$ cat src/rtl/key_matrix_responder.sv
// Lets nine directly wired buttons answer a column-scanning keypad controller as a 3x3 matrix.
// Also publishes a debounced press mask and a queued one-cycle press-event stream.
module key_matrix_responder #(
    parameter int unsigned DEBOUNCE_CYCLES = 4,
    parameter bit          BTN_ACTIVE_LOW  = 1'b1
) (
    input  logic       clk,
    input  logic       reset,
    input  logic [8:0] buttons,
    input  logic [2:0] column,
    output logic [2:0] row,
    output logic [8:0] pressed,
    output logic       key_valid,
    output logic [3:0] key
);

    localparam int unsigned NUM_KEYS = 9;
    localparam int unsigned CNT_W    = $clog2(DEBOUNCE_CYCLES + 1);
    localparam logic [CNT_W-1:0] CNT_MAX = CNT_W'(DEBOUNCE_CYCLES);

    typedef enum logic [1:0] {
        IDLE         = 2'd0,
        PRESS_PEND   = 2'd1,
        PRESSED      = 2'd2,
        RELEASE_PEND = 2'd3
    } db_state_t;

    logic [8:0]       level;
    logic [8:0]       sync_a;
    logic [8:0]       sync_b;
    db_state_t        state [NUM_KEYS];
    logic [CNT_W-1:0] cnt   [NUM_KEYS];
    logic [8:0]       accept_c;
    logic [8:0]       pending;
    logic [8:0]       low_mask_c;
    logic [3:0]       low_idx_c;
    logic [2:0]       row_c;

    // Internal level 1 = pressed regardless of button polarity.
    assign level = BTN_ACTIVE_LOW ? ~buttons : buttons;

    always_ff @(posedge clk) begin
        if (reset) begin
            sync_a <= '0;
            sync_b <= '0;
        end else begin
            sync_a <= level;
            sync_b <= sync_a;
        end
    end

    // Per-key debounce FSMs; pressed[k] is their registered output.
    always_ff @(posedge clk) begin
        if (reset) begin
            pressed <= '0;
            for (int unsigned k = 0; k < NUM_KEYS; k++) begin
                state[k] <= IDLE;
                cnt[k]   <= '0;
            end
        end else begin
            for (int unsigned k = 0; k < NUM_KEYS; k++) begin
                unique case (state[k])
                    IDLE: begin
                        if (sync_b[k]) begin
                            state[k] <= PRESS_PEND;
                            cnt[k]   <= CNT_W'(1);
                        end
                    end
                    PRESS_PEND: begin
                        if (!sync_b[k]) begin
                            state[k] <= IDLE;
                            cnt[k]   <= '0;
                        end else if (cnt[k] == CNT_MAX) begin
                            state[k]   <= PRESSED;
                            pressed[k] <= 1'b1;
                        end else begin
                            cnt[k] <= cnt[k] + CNT_W'(1);
                        end
                    end
                    PRESSED: begin
                        if (!sync_b[k]) begin
                            state[k] <= RELEASE_PEND;
                            cnt[k]   <= CNT_W'(1);
                        end
                    end
                    RELEASE_PEND: begin
                        if (sync_b[k]) begin
                            state[k] <= PRESSED;
                            cnt[k]   <= '0;
                        end else if (cnt[k] == CNT_MAX) begin
                            state[k]   <= IDLE;
                            pressed[k] <= 1'b0;
                        end else begin
                            cnt[k] <= cnt[k] + CNT_W'(1);
                        end
                    end
                    default: begin
                        state[k] <= IDLE;
                        cnt[k]   <= '0;
                    end
                endcase
            end
        end
    end

    // Acceptance of a press this cycle mirrors the PRESS_PEND -> PRESSED transition.
    always_comb begin
        accept_c = '0;
        for (int unsigned k = 0; k < NUM_KEYS; k++) begin
            accept_c[k] = (state[k] == PRESS_PEND) && sync_b[k] && (cnt[k] == CNT_MAX);
        end
    end

    // Lowest pending key is served first.
    always_comb begin
        low_idx_c  = '0;
        low_mask_c = '0;
        for (int k = NUM_KEYS - 1; k >= 0; k--) begin
            if (pending[k]) begin
                low_idx_c  = 4'(k);
                low_mask_c = 9'(1) << k;
            end
        end
    end

    // New acceptances are OR-ed in after the clear so a simultaneous set wins.
    always_ff @(posedge clk) begin
        if (reset) begin
            pending   <= '0;
            key_valid <= 1'b0;
            key       <= 4'd0;
        end else begin
            pending <= (pending & ~low_mask_c) | accept_c;
            if (pending != '0) begin
                key_valid <= 1'b1;
                key       <= low_idx_c;
            end else begin
                key_valid <= 1'b0;
            end
        end
    end

    // Only a single active-low strobe selects a column; anything else reads as no key.
    always_comb begin
        row_c = 3'b111;
        unique case (column)
            3'b110:  row_c = ~{pressed[6], pressed[3], pressed[0]};
            3'b101:  row_c = ~{pressed[7], pressed[4], pressed[1]};
            3'b011:  row_c = ~{pressed[8], pressed[5], pressed[2]};
            default: row_c = 3'b111;
        endcase
    end

    always_ff @(posedge clk) begin
        if (reset) begin
            row <= 3'b111;
        end else begin
            row <= row_c;
        end
    end

endmodule

$ cat config.mk
export PLATFORM = ihp-sg13g2
export DESIGN_NAME = key_matrix_responder
export DESIGN_NICKNAME = d
export VERILOG_FILES = /design/src/rtl/key_matrix_responder.sv
export SDC_FILE = /design/constraint.sdc
export NUM_CORES = 1
export LEC_CHECK = 0
export BUFFER_PORTS_ARGS = -buffer_cell sg13g2_buf_4
export CAP_MARGIN = 5
export CORE_UTILIZATION = 40
export DETAILED_ROUTE_END_ITERATION = 12
export PLACE_DENSITY = 0.65
export SLEW_MARGIN = 30
export SYNTH_ARGS = -nofsm -noshare
export SYNTH_HDL_FRONTEND = slang
export SYNTH_SLANG_ARGS = --single-unit
$ cat constraint.sdc
create_clock -name clk -period 0.8 [get_ports clk]
set_input_delay 0.04 -clock clk [delete_from_list [all_inputs] [get_ports clk]]
set_output_delay 0.04 -clock clk [all_outputs]
set_load 0.01 [all_outputs]
# Word level (Yosys, flattened, before mapping)
# Memories as Yosys holds them, arrays and structs flattened.
# Index checks and enable logic that the tools add are counted.
dict set report word_totals {
  register_bits 44
  mem_bits_rw 45
  wordCells 725
  mem_count 2
}
dict set report classes {
  n_addsub 9
  n_eq_ne 75
  muxes 463
  bitwise 115
  n_reduce_logical 46
}
# name depth word_bits rd rd_clocked_by_memory_dff write_ports line
set mem_list {}
lappend mem_list {cnt 9 3 9 0 9 32} ;# logic [CNT_W-1:0] cnt [NUM_KEYS];
lappend mem_list {state 9 2 9 0 9 31} ;# db_state_t state [NUM_KEYS];
# operator n
set op_table {}
lappend op_table {{1-bit two-way mux} 327}
lappend op_table {{3-bit two-way mux} 54}
lappend op_table {{2-bit two-way mux} 54}
lappend op_table {{1-bit bitwise OR} 108}
lappend op_table {{9-bit two-way mux} 9}
lappend op_table {{2-bit != test (second input constant)} 36}
lappend op_table {{5-bit AND reduction} 9}
lappend op_table {{2-bit == test (second input constant)} 18}
lappend op_table {{4-bit two-way mux} 9}
lappend op_table {{3-bit == test (second input constant)} 11}
lappend op_table {{3-bit by 1-bit adder with 3-bit output (second input constant)} 9}
lappend op_table {{2-bit by 1-bit == test with 1-bit output (second input constant)} 9}
lappend op_table {{1-bit logical AND} 18}
lappend op_table {{2-bit logical NOT} 9}
lappend op_table {{9-bit NOT} 2}
lappend op_table {{1-bit one-hot mux with 2 select lines} 9}
lappend op_table {{2-bit nonzero test} 9}
lappend op_table {{9-bit AND} 1}
lappend op_table {{3-bit NOT} 3}
lappend op_table {{9-bit bitwise OR} 1}
lappend op_table {{3-bit one-hot mux with 3 select lines} 1}
lappend op_table {{9-bit nonzero test} 1}
lappend op_table {{3-bit by 2-bit == test with 1-bit output (second input constant)} 1}

# Depth between registers and ports, before layout
# Gate-level depths: netlist (run 1).
dict set report logic_depth {
  word_depth 12
  depth_mapped 5
  depth_no_buf 5
}

# Worst setup path before layout (run 1)
# Ideal clock, no wire load.
dict set report synth_path {
  kind {register -> register}
  startpoint {memory cnt[5][2] (netlist name)}
  endpoint {register pressed[5]}
  setup_ns 0.126
  t_arrival_ns 0.733
  t_required_ns 0.674
  path_slack_ns -0.059
  stages_incl_launch_ff 6
  n_path_buf 0
  path_cell_list {dfrbpq_1 -> nor2b_2 -> nor2b_2 -> nand3_1 -> a21o_1 -> a21oi_1}
}
# item line
set synth_rtl {}
lappend synth_rtl {{start, declared} 32}
lappend synth_rtl {{end signal, assigned} 55} ;# pressed <= '0;
lappend synth_rtl {{end signal, assigned by index} 75} ;# pressed[k] <= 1'b1;
lappend synth_rtl {{end signal, assigned by index} 92} ;# pressed[k] <= 1'b0;
lappend synth_rtl {{end, declared} 12} ;# output logic [8:0] pressed,

==> impl_metrics.py, run 1 <==
metrics = {
    "clocking": {
        "cts_tree": "done",
        "numCtsBuffers": 17,
        "clock_sinks": 89,
        "clockBufferDepth": 2,
        "htree_levels": 4,
        "cts-root-buf": "buf_4",
        "clk_latency_ps": 340,
        "path_clk_slew_ps": 40,
    },
    "layout": {
        "multi_input_area_um2": 3240,
        "fillCellCount": 1030,
        "fin_nets": 716,
        "syn2layout_area_growth_pct": 40.6,
        "fin_util_pct": 57.3,
        "seq_area_um2": 4420,
        "drive_gt1_share_pct": 23.1,
        "final_area_um2": 10700,
        "diodes": 0,
    },
    "worst_hold_path": {
        "min_path_type": "input pin to flip-flop",
        "whs_path_depth": 3,
        "hold_start": "reset",
        "min_to": "sync_b[3]",
    },
    "grt": {
        "grt_pass1_wl_um": 21100,
        "antenna_found_initial": 0,
        "grt_start_max_net_pins": 17,
        "grt.total_usage_pct": 5.90,
        "grt_pass1_vias": 3593,
        "grt_overflow_total": 0,
    },
    "detailed_routing": {
        "drc_errors": 0,
        "ant_nets": 0,
        "vias": 3615,
        "wl_um": 13000,
        "vias_per_cell": 5.07,
        "drt_iter0_markers": 262,
        "wl_per_cell_um": 18.3,
        "metal3_length_um": 4920,
        "dr_wl_metal4_um": 272,
        "drt_first_pass_iters": 4,
        "wl_metal2_um": 7850,
    },
    "setup_path": {
        "cp_slowest_cell": "dfrbpq_2",
        "slowest_delay_ps": 200,
        "crit_top_cell": "o21ai_1",
        "rrSetupSlack_ps": -130,
        "r2r_cells": 5,
        "path_max_fanout": 3,
        "worstSetupPathType": "flip-flop to flip-flop",
        "rr_endpoint": "pressed[2]",
        "required_ps": 1020,
        "cp-end-kind": "flip-flop",
        "start_kind": "flip-flop",
        "r2r_start": "cnt[2][2]",
        "cp_data_arrival_time_ps": 1150,
        "crit_chain": "nor2b_1 -> nand3b_1 -> o21ai_1 -> o21ai_1 -> nor2b_2",
    },
    "synth": {
        "synth_common_cells": "dfrbpq_1, a21oi_1, o21ai_1",
        "synth_top_area_share_pct": 57.3,
        "synth-main-ff-cell": "dfrbpq_1",
        "syn-instance-count": 427,
        "syn_avg_cell_area_um2": 17.8,
        "synth_area_leaders": "dfrbpq_1, a21oi_1, o21ai_1",
        "synth_seq_cells": 89,
        "syn-cell-area_um2": 7610,
        "ys_seq_area_share_pct": 57.3,
        "ys.warnings.count": 1,
        "synth_most_common_cell": "dfrbpq_1",
        "synth_top_area_cell": "dfrbpq_1",
        "yosysUniqueCellTypes": 29,
    },
    "place": {
        "post-place-ws_ps": -122,
        "dp_hpwl_um": 9450,
        "placed_area_um2": 9420,
        "place_congestion": 0.486,
        "io_buffers": 30,
    },
    "floorplanning": {
        "io_pins": 31,
        "die_height_um": 173,
        "dieArea_um2": 29900,
        "initial_utilization_pct": 40.7,
        "row_count": 36,
        "fp.dieW_um": 173,
        "core_region_area_um2": 18700,
        "nWellTaps": 0,
    },
    "sta": {
        "fmax_mhz": 1080,
        "maxSlewViolCount": 0,
        "min_period_over_period_pct": 116,
        "finalSetupViolations": 30,
        "worst_slew_pin_slew_ps": 244,
        "drv_fanout": 1,
        "min_period_ps": 926,
        "final-hold-violation-count": 0,
        "finalSetupTns_ps": -1610,
        "max-slew-margin-rel_pct": 90.3,
        "rsz0062_at_grt": "yes",
        "clock_skew_ps": 8.22,
        "worst_slack_ps": -126,
    },
    "power": {
        "p_int_w": 0.00800,
        "p_switching_w": 0.00143,
        "p_leak_nw": 557,
        "p_per_area_nw_per_um2": 882,
        "swShare_pct": 15.2,
        "finalPower_w": 0.00944,
        "power_frac_seq_pct": 65.8,
        "p_clk_share_pct": 29.2,
        "p_comb_share_pct": 5.0,
        "ir_worst_vdd_uv": 13100,
    },
    "flow_run": {
        "drv_cap": 0,
    },
    "run_status": {
        "violations": "max-fanout violations, negative setup slack",
        "status": "finished with violations",
    },
}
==> worst max-delay path by stage <==
stage | from | to | depth (start not counted) | slack (ps)
floorplan | cnt[5][2] | pending[5] | 5 | -50
global placement | pending[3] | key[0] | 5 | -90
detailed placement | pending[3] | key[0] | 5 | -120
CTS | state[2][0] | pressed[2] | 5 | -100
global route | cnt[1][2] | pending[1] | 5 | -180
finish | cnt[2][2] | pressed[2] | 5 | -130
==> critical path, delay by kind of cell, from the launching register on <==
kind / cells / cell delay (ps)
AND/OR/NAND/NOR: 3 / 400
flip-flops: 1 / 200
AO/OA/AOI/OAI: 2 / 200
==> area by class of cell <==
| cell class | instances | share of cell area [%] |
|---|---|---|
| timing repair buffer | 178 | 16.8 |
| multi-input combinational | 305 | 30.3 |
| clock inverter | 7 | 0.356 |
| sequential | 89 | 41.3 |
| inverter | 22 | 1.19 |
| clock buffer | 23 | 4.07 |
| tie | 89 | 6.04 |
==> power by group through the flow <==
stage               combinational, W  clock, W  sequential, W
floorplan                   0.000204         0        0.00625
global placement            0.000376         0        0.00625
detailed placement          0.000386         0        0.00625
CTS                         0.000426   0.00286        0.00619
global route                0.000524   0.00303        0.00621
finish                      0.000473   0.00276        0.00621
==> timing repair <==
action	in CTS	in global routing
hold buffers	13	0
setup buffers	21	23
hold endpoints to repair	13	0
resized for setup	23	70
endpoints found under the setup margin	34	66
pin swaps	32	62
==> registers in the layout, summed over array words and instances (netlist names) <==
name,count
sync_b,9
pending,9
state,18
cnt,27
row,3
pressed,9
sync_a,9
key,4
key_valid,1
==> cells in the final DEF (no fill, tap or decap), drive strengths merged <==
master       Yosys  final
o21ai           38     38
inv             22     29
nand2b           5      5
buf             10    188
nor2            27     27
nand3           31     31
and2             3      3
or4              1      1
nand2           35     35
dlygate4sd3      0     13
mux2             1      1
and3             1      1
a21oi           40     40
nand3b          13     13
xnor2           19     19
a22oi            7      7
nor4             6      6
xor2            16     16
nor3            11     11
a221oi           2      2
or3              2      2
nor2b           32     32
or2             10     10
tiehi            1     89
dfrbpq          89     89
a21o             5      5
==> per-layer routing <==
| metal | share of wire (%) | up-vias | global-route usage, % |
|---|---|---|---|
| Metal1 | - | 2002 | - |
| Metal2 | 60 | 1559 | 16.2 |
| Metal3 | 38 | 54 | 8.33 |
| Metal4 | 2.1 | 0 | 0 |
| Metal5 | 0 | - | 0 |
==> logic make-up (layout without fill, tap and decap cells) <==
| family | Yosys count | count (layout) | share of synthesized area, % |
|---|---|---|---|
| other cells | 1 | 89 | 0.0954 |
| xor+xnor | 35 | 35 | 6.67 |
| simple gates | 177 | 177 | 21.6 |
| flops | 89 | 89 | 57.3 |
| mux | 1 | 1 | 0.238 |
| buf+inv | 32 | 230 | 2.55 |
| compound gates | 92 | 92 | 11.5 |
==> per-stage QoR <==
step / cells / hold WS, ps
floorplan: 515 / 92.9
global placement: 637 / 164
detailed placement: 637 / 164
CTS: 697 / 15.2
global route: 713 / 5.00
finish: 713 / 17.7
Power figures use the tool's default switching activity.
==> inputs of run 2 (changes only) <==
- RECOVER_POWER: default -> 50
- SKIP_LAST_GASP: default -> 1
==> run 2 against run 1 <==
Net effect: the run still ends with max-fanout violations, negative setup slack unresolved; maximum frequency is 0.47% higher; critical path depth stayed put; clock power hardly changed; final area is 0.30% lower; combinational power is 2% lower; total power is 0.14% lower; non-clock buffer count is 3 higher; critical endpoint unchanged; largest cell class unchanged.
==> impl_metrics.py, run 2 (same netlist as run 1, synthesis figures left out) <==
metrics = {
    "run_status": {
        "status": "finished with violations",
        "violations": "max-fanout violations, negative setup slack",
    },
    "detailed_routing": {
        "wl_metal2_um": 7950,
        "wl_per_cell_um": 18.2,
        "drc_errors": 0,
        "wl_um": 13100,
        "dr_wl_metal4_um": 209,
        "vias_per_cell": 5.05,
        "metal3_length_um": 4900,
        "drt_iter0_markers": 261,
        "ant_nets": 0,
        "vias": 3614,
        "drt_first_pass_iters": 4,
    },
    "power": {
        "ir_worst_vdd_uv": 13000,
        "p_int_w": 0.00800,
        "swShare_pct": 15.1,
        "p_switching_w": 0.00143,
        "p_leak_nw": 559,
        "p_clk_share_pct": 29.2,
        "power_frac_seq_pct": 65.9,
        "p_comb_share_pct": 4.9,
        "p_per_area_nw_per_um2": 883,
        "finalPower_w": 0.00942,
    },
    "layout": {
        "top_register": "cnt",
        "fillCellCount": 1027,
        "drive_gt1_share_pct": 21.5,
        "seq_area_um2": 4420,
        "final_common_cell": "buf_1",
        "final_cell_mix": "buf_1, tiehi, dfrbpq_1, o21ai_1",
        "reg_top3": "cnt (27), state (18)",
        "multi_input_area_um2": 3220,
        "syn2layout_area_growth_pct": 40.1,
        "fin_nets": 719,
        "diodes": 0,
        "largest_reg_flops": 27,
        "fin_util_pct": 57.1,
    },
    "clocking": {
        "path_clk_slew_ps": 40,
        "clock_sinks": 89,
        "clockBufferDepth": 2,
        "cts-root-buf": "buf_4",
        "cts_tree": "done",
        "numCtsBuffers": 17,
        "clk_latency_ps": 340,
        "htree_levels": 4,
    },
    "sta": {
        "worst_slew_pin_slew_ps": 245,
        "finalSetupViolations": 31,
        "whs_ps": 21.9,
        "maxSlewViolCount": 0,
        "min_period_over_period_pct": 115,
        "final-hold-violation-count": 0,
        "worst_slack_ps": -121,
        "max-slew-margin-rel_pct": 90.2,
        "drv_fanout": 1,
        "clock_skew_ps": 9.04,
        "min_period_ps": 921,
        "fmax_mhz": 1090,
        "rsz0062_at_grt": "yes",
    },
    "floorplanning": {
        "die_height_um": 173,
        "nWellTaps": 0,
        "initial_utilization_pct": 40.7,
        "dieArea_um2": 29900,
        "row_count": 36,
        "core_region_area_um2": 18700,
        "io_pins": 31,
        "fp.dieW_um": 173,
    },
    "setup_path": {
        "cp-end-kind": "flip-flop",
        "startpoint": "cnt[2][2]",
        "cp_data_arrival_time_ps": 1140,
        "r2r_start": "cnt[2][2]",
        "start_kind": "flip-flop",
        "required_ps": 1020,
        "path_max_fanout": 3,
        "worstSetupPathType": "flip-flop to flip-flop",
    },
    "worst_hold_path": {
        "hold_start": "reset",
        "min_path_type": "input pin to flip-flop",
    },
    "place": {
        "place_congestion": 0.486,
        "dp_hpwl_um": 9450,
        "io_buffers": 30,
    },
    "grt": {
        "grt_start_max_net_pins": 17,
        "grt_pass1_wl_um": 21100,
        "grt.total_usage_pct": 5.90,
        "antenna_found_initial": 0,
        "grt_overflow_total": 0,
        "grt_pass1_vias": 3594,
    },
    "flow_run": {
        "drv_cap": 0,
    },
}
-- run 2: cell count changes in the layout (fill, tap and decap cells not counted), sizes merged --
cell / before / now
buf: 188 / 189
dlygate4sd1: 0 / 2
-- run 2: final timing paths --
kind | to | slack [ps] | cells past startpoint
worst min-delay path | sync_b[3] | 20 | 3
worst min register to register | sync_b[0] | 260 | 1
worst max-delay path | pressed[2] | -120 | 5
worst max register to register | pressed[2] | -120 | 5
-- run 2: final cells by class --
| type | count | area share, % |
|---|---|---|
| Clock buffer | 23 | 4.08 |
| Clock inverter | 7 | 0.357 |
| Inverter | 22 | 1.19 |
| Multi-Input combinational cell | 305 | 30.2 |
| Sequential cell | 89 | 41.4 |
| Tie cell | 89 | 6.06 |
| Timing Repair Buffer | 181 | 16.7 |
-- run 2: what timing repair did --
item	in CTS	in global routing
endpoints found under the hold margin	13	0
gates resized for setup	22	67
endpoints found under the setup margin	34	66
hold buffers	13	0
pin swaps	29	64
setup buffers	21	25
-- run 2: stage by stage --
step / TNS, ps / cells / instance area [µm²] / worst slack [ps]
after global placement: -774 / 637 / 9420 / -90.7
after global routing: -4050 / 716 / 10700 / -184
after floorplan: -201 / 515 / 8280 / -46.9
after CTS: -1230 / 697 / 10300 / -96.9
final: -1700 / 716 / 10700 / -121
after detailed placement: -1270 / 637 / 9420 / -122
-- run 2: power groups by stage --
| stage | registers (W) | logic [W] | clock network [W] |
|---|---|---|---|
| floorplan | 0.00625 | 0.000204 | 0 |
| detailed placement | 0.00625 | 0.000386 | 0 |
| CTS | 0.00619 | 0.000426 | 0.00286 |
| global placement | 0.00625 | 0.000376 | 0 |
| finish | 0.00621 | 0.000463 | 0.00275 |
| global route | 0.00621 | 0.000514 | 0.00303 |
-- run 2: metal layers --
layer / vias up / share of wire (%) / GRT usage (%)
Metal5: - / 0.038 / 0
Metal4: 2 / 1.6 / 0
Metal3: 53 / 37 / 8.33
Metal2: 1553 / 61 / 16.2
Metal1: 2006 / - / -
-- run 2: critical path, cell delays in order, from the launching register on --
cell and delay [ps]:
dfrbpq_2 200, nor2b_1 140, nand3b_1 170, o21ai_1 130
o21ai_1 70, nor2b_2 90
==> inputs of run 3 (changes only) <==
- CORE_UTILIZATION: 40 -> 53
- PLACE_DENSITY: 0.65 -> 0.81
==> run 3 against run 2 <==
Net effect: the run still ends with max-fanout violations, negative setup slack unresolved; die area decreased by 20%; via count increased by 4.7%; routed wire length increased by 5.4%.
==> impl_metrics.py, run 3 (same netlist as run 1, synthesis figures left out) <==
metrics = {
    "sta": {
        "min_period_ps": 934,
        "drv_fanout": 1,
        "worst_slew_pin_slew_ps": 286,
        "max-slew-margin-rel_pct": 88.6,
        "min_period_over_period_pct": 117,
        "rsz0062_at_grt": "yes",
        "worst_slack_ps": -134,
        "finalSetupViolations": 55,
        "fmax_mhz": 1070,
        "clock_skew_ps": 5.40,
        "maxSlewViolCount": 0,
        "whs_ps": 71.1,
        "final-hold-violation-count": 0,
    },
    "layout": {
        "top_register": "cnt",
        "drive_gt1_share_pct": 20.7,
        "diodes": 0,
        "syn2layout_area_growth_pct": 38.0,
        "fin_nets": 708,
        "final_common_cell": "buf_1",
        "multi_input_area_um2": 3240,
        "fillCellCount": 561,
        "largest_reg_flops": 27,
        "seq_area_um2": 4400,
        "reg_top3": "cnt (27), state (18)",
        "final_cell_mix": "buf_1, tiehi, dfrbpq_1, o21ai_1, nand3_1",
        "layout.cells.non_filler": 704,
        "fin_util_pct": 75.0,
    },
    "detailed_routing": {
        "drt_first_pass_iters": 4,
        "wl_per_cell_um": 19.6,
        "dr_wl_metal4_um": 758,
        "drc_errors": 0,
        "wl_um": 13800,
        "metal3_length_um": 5070,
        "drt_iter0_markers": 369,
        "vias": 3783,
        "ant_nets": 0,
        "wl_metal2_um": 7930,
        "vias_per_cell": 5.37,
    },
    "clocking": {
        "numCtsBuffers": 17,
        "clock_sinks": 89,
        "clk_latency_ps": 330,
        "cts-root-buf": "buf_4",
        "path_clk_slew_ps": 30,
        "clockBufferDepth": 2,
        "htree_levels": 4,
        "cts_tree": "done",
    },
    "floorplanning": {
        "core_region_area_um2": 14000,
        "die_height_um": 155,
        "io_pins": 31,
        "row_count": 31,
        "initial_utilization_pct": 54.3,
        "fp.dieW_um": 155,
        "dieArea_um2": 24000,
        "nWellTaps": 0,
    },
    "setup_path": {
        "crit_top_cell": "nor2b_2",
        "r2r_start": "cnt[4][2]",
        "path_buf_inv": 0,
        "rr_endpoint": "pending[4]",
        "cp_slowest_cell": "dfrbpq_2",
        "cp_data_arrival_time_ps": 1140,
        "worstSetupPathType": "flip-flop to flip-flop",
        "slowest_delay_ps": 180,
        "rrSetupSlack_ps": -130,
        "start_kind": "flip-flop",
        "crit_chain": "nor2b_2 -> nor2b_2 -> nand3_1 -> o21ai_1 -> nor2b_1",
        "required_ps": 1010,
        "path_max_fanout": 3,
        "crit_family": "simple AND/OR/NAND/NOR gates",
        "cp-end-kind": "flip-flop",
        "r2r_cells": 5,
    },
    "place": {
        "place_congestion": 0.482,
        "dp_hpwl_um": 9560,
        "io_buffers": 30,
        "dp.cells": 633,
    },
    "run_status": {
        "violations": "max-fanout violations, negative setup slack",
        "status": "finished with violations",
    },
    "worst_hold_path": {
        "whs_path_depth": 5,
        "min_path_type": "input pin to flip-flop",
        "min_to": "row[1]",
        "hold_start": "column[1]",
    },
    "power": {
        "ir_worst_vdd_uv": 13100,
        "p_per_area_nw_per_um2": 893,
        "p_leak_nw": 294,
    },
    "grt": {
        "grt_pass1_vias": 3602,
        "grt_overflow_total": 0,
        "antenna_found_initial": 0,
        "grt_start_max_net_pins": 17,
        "grt.total_usage_pct": 7.68,
        "grt_pass1_wl_um": 21400,
    },
    "flow_run": {
        "drv_cap": 0,
    },
}
-- run 3: cell types whose count changed in the layout (fill, tap and decap cells not counted), moves of 2 or more --
cell and change:
dfrbpq_1 +8, dfrbpq_2 -8, buf_1 -6, buf_8 -3, dlygate4sd3_1 -2, nand2_1 -2
nand2_2 +2, nor2b_1 +2, nor2b_2 -2
-- run 3: stage by stage --
step           worst slack (ps)  setup TNS, ps  cell area [µm²]  total power (W)
6_report                   -134          -2630            10500          0.00938
5_1_grt                    -203          -6040            10500          0.00968
3_5_place_dp              -89.5          -1130             9390          0.00663
3_3_place_gp              -71.0           -477             9390          0.00661
4_1_cts                   -96.4          -1260            10200          0.00939
2_1_floorplan             -46.9           -201             8280          0.00645
-- run 3: routing by layer --
layer,track usage (%),up-vias,share of wire (%)
Metal2,21.6,1667,58
Metal3,10.4,124,37
Metal4,0.0572,2,5.5
Metal1,-,1990,-
Metal5,0,-,0.073
-- run 3: what timing repair did --
| item | in CTS | in global routing |
|---|---|---|
| endpoints found under the setup margin | 38 | 60 |
| hold buffers | 11 | 0 |
| setup buffers | 9 | 27 |
| resized for setup | 22 | 53 |
| pin swaps | 23 | 42 |
| hold endpoints to repair | 18 | 0 |
-- run 3: worst max path at each step --
stage                           from    endpoint  slack (ps)  cells after the start
after floorplan            cnt[5][2]  pending[5]         -50                      5
after detailed placement  pending[0]      key[0]         -90                      5
final                      cnt[4][2]  pending[4]        -130                      5
after global routing      pending[2]  pending[5]        -200                      5
after CTS                 pending[3]      key[0]        -100                      5
after global placement    pending[3]  pending[7]         -70                      6
-- run 3: layout make-up --
type,instances,area share [%]
flip-flops and latches,89,41.9
repair buffers,170,15.5
clock inverters,7,0.363
multi-input cells,305,30.8
clock buffers,22,4.08
inverters,22,1.21
tie cells,89,6.15
-- run 3: power by group --
part           switching [W]  internal [W]  total (W)
combinational       0.000229      0.000215   0.000444
sequential         0.0000683       0.00613    0.00620
clock                0.00113       0.00160    0.00273
total                0.00143       0.00795    0.00938
-- run 3: tightest hold or removal path, cell delays in order --
cell	delay (ps)
buf_4	60
nand2_1	40
nor2_1	60
a22oi_1	70
or2_1	70
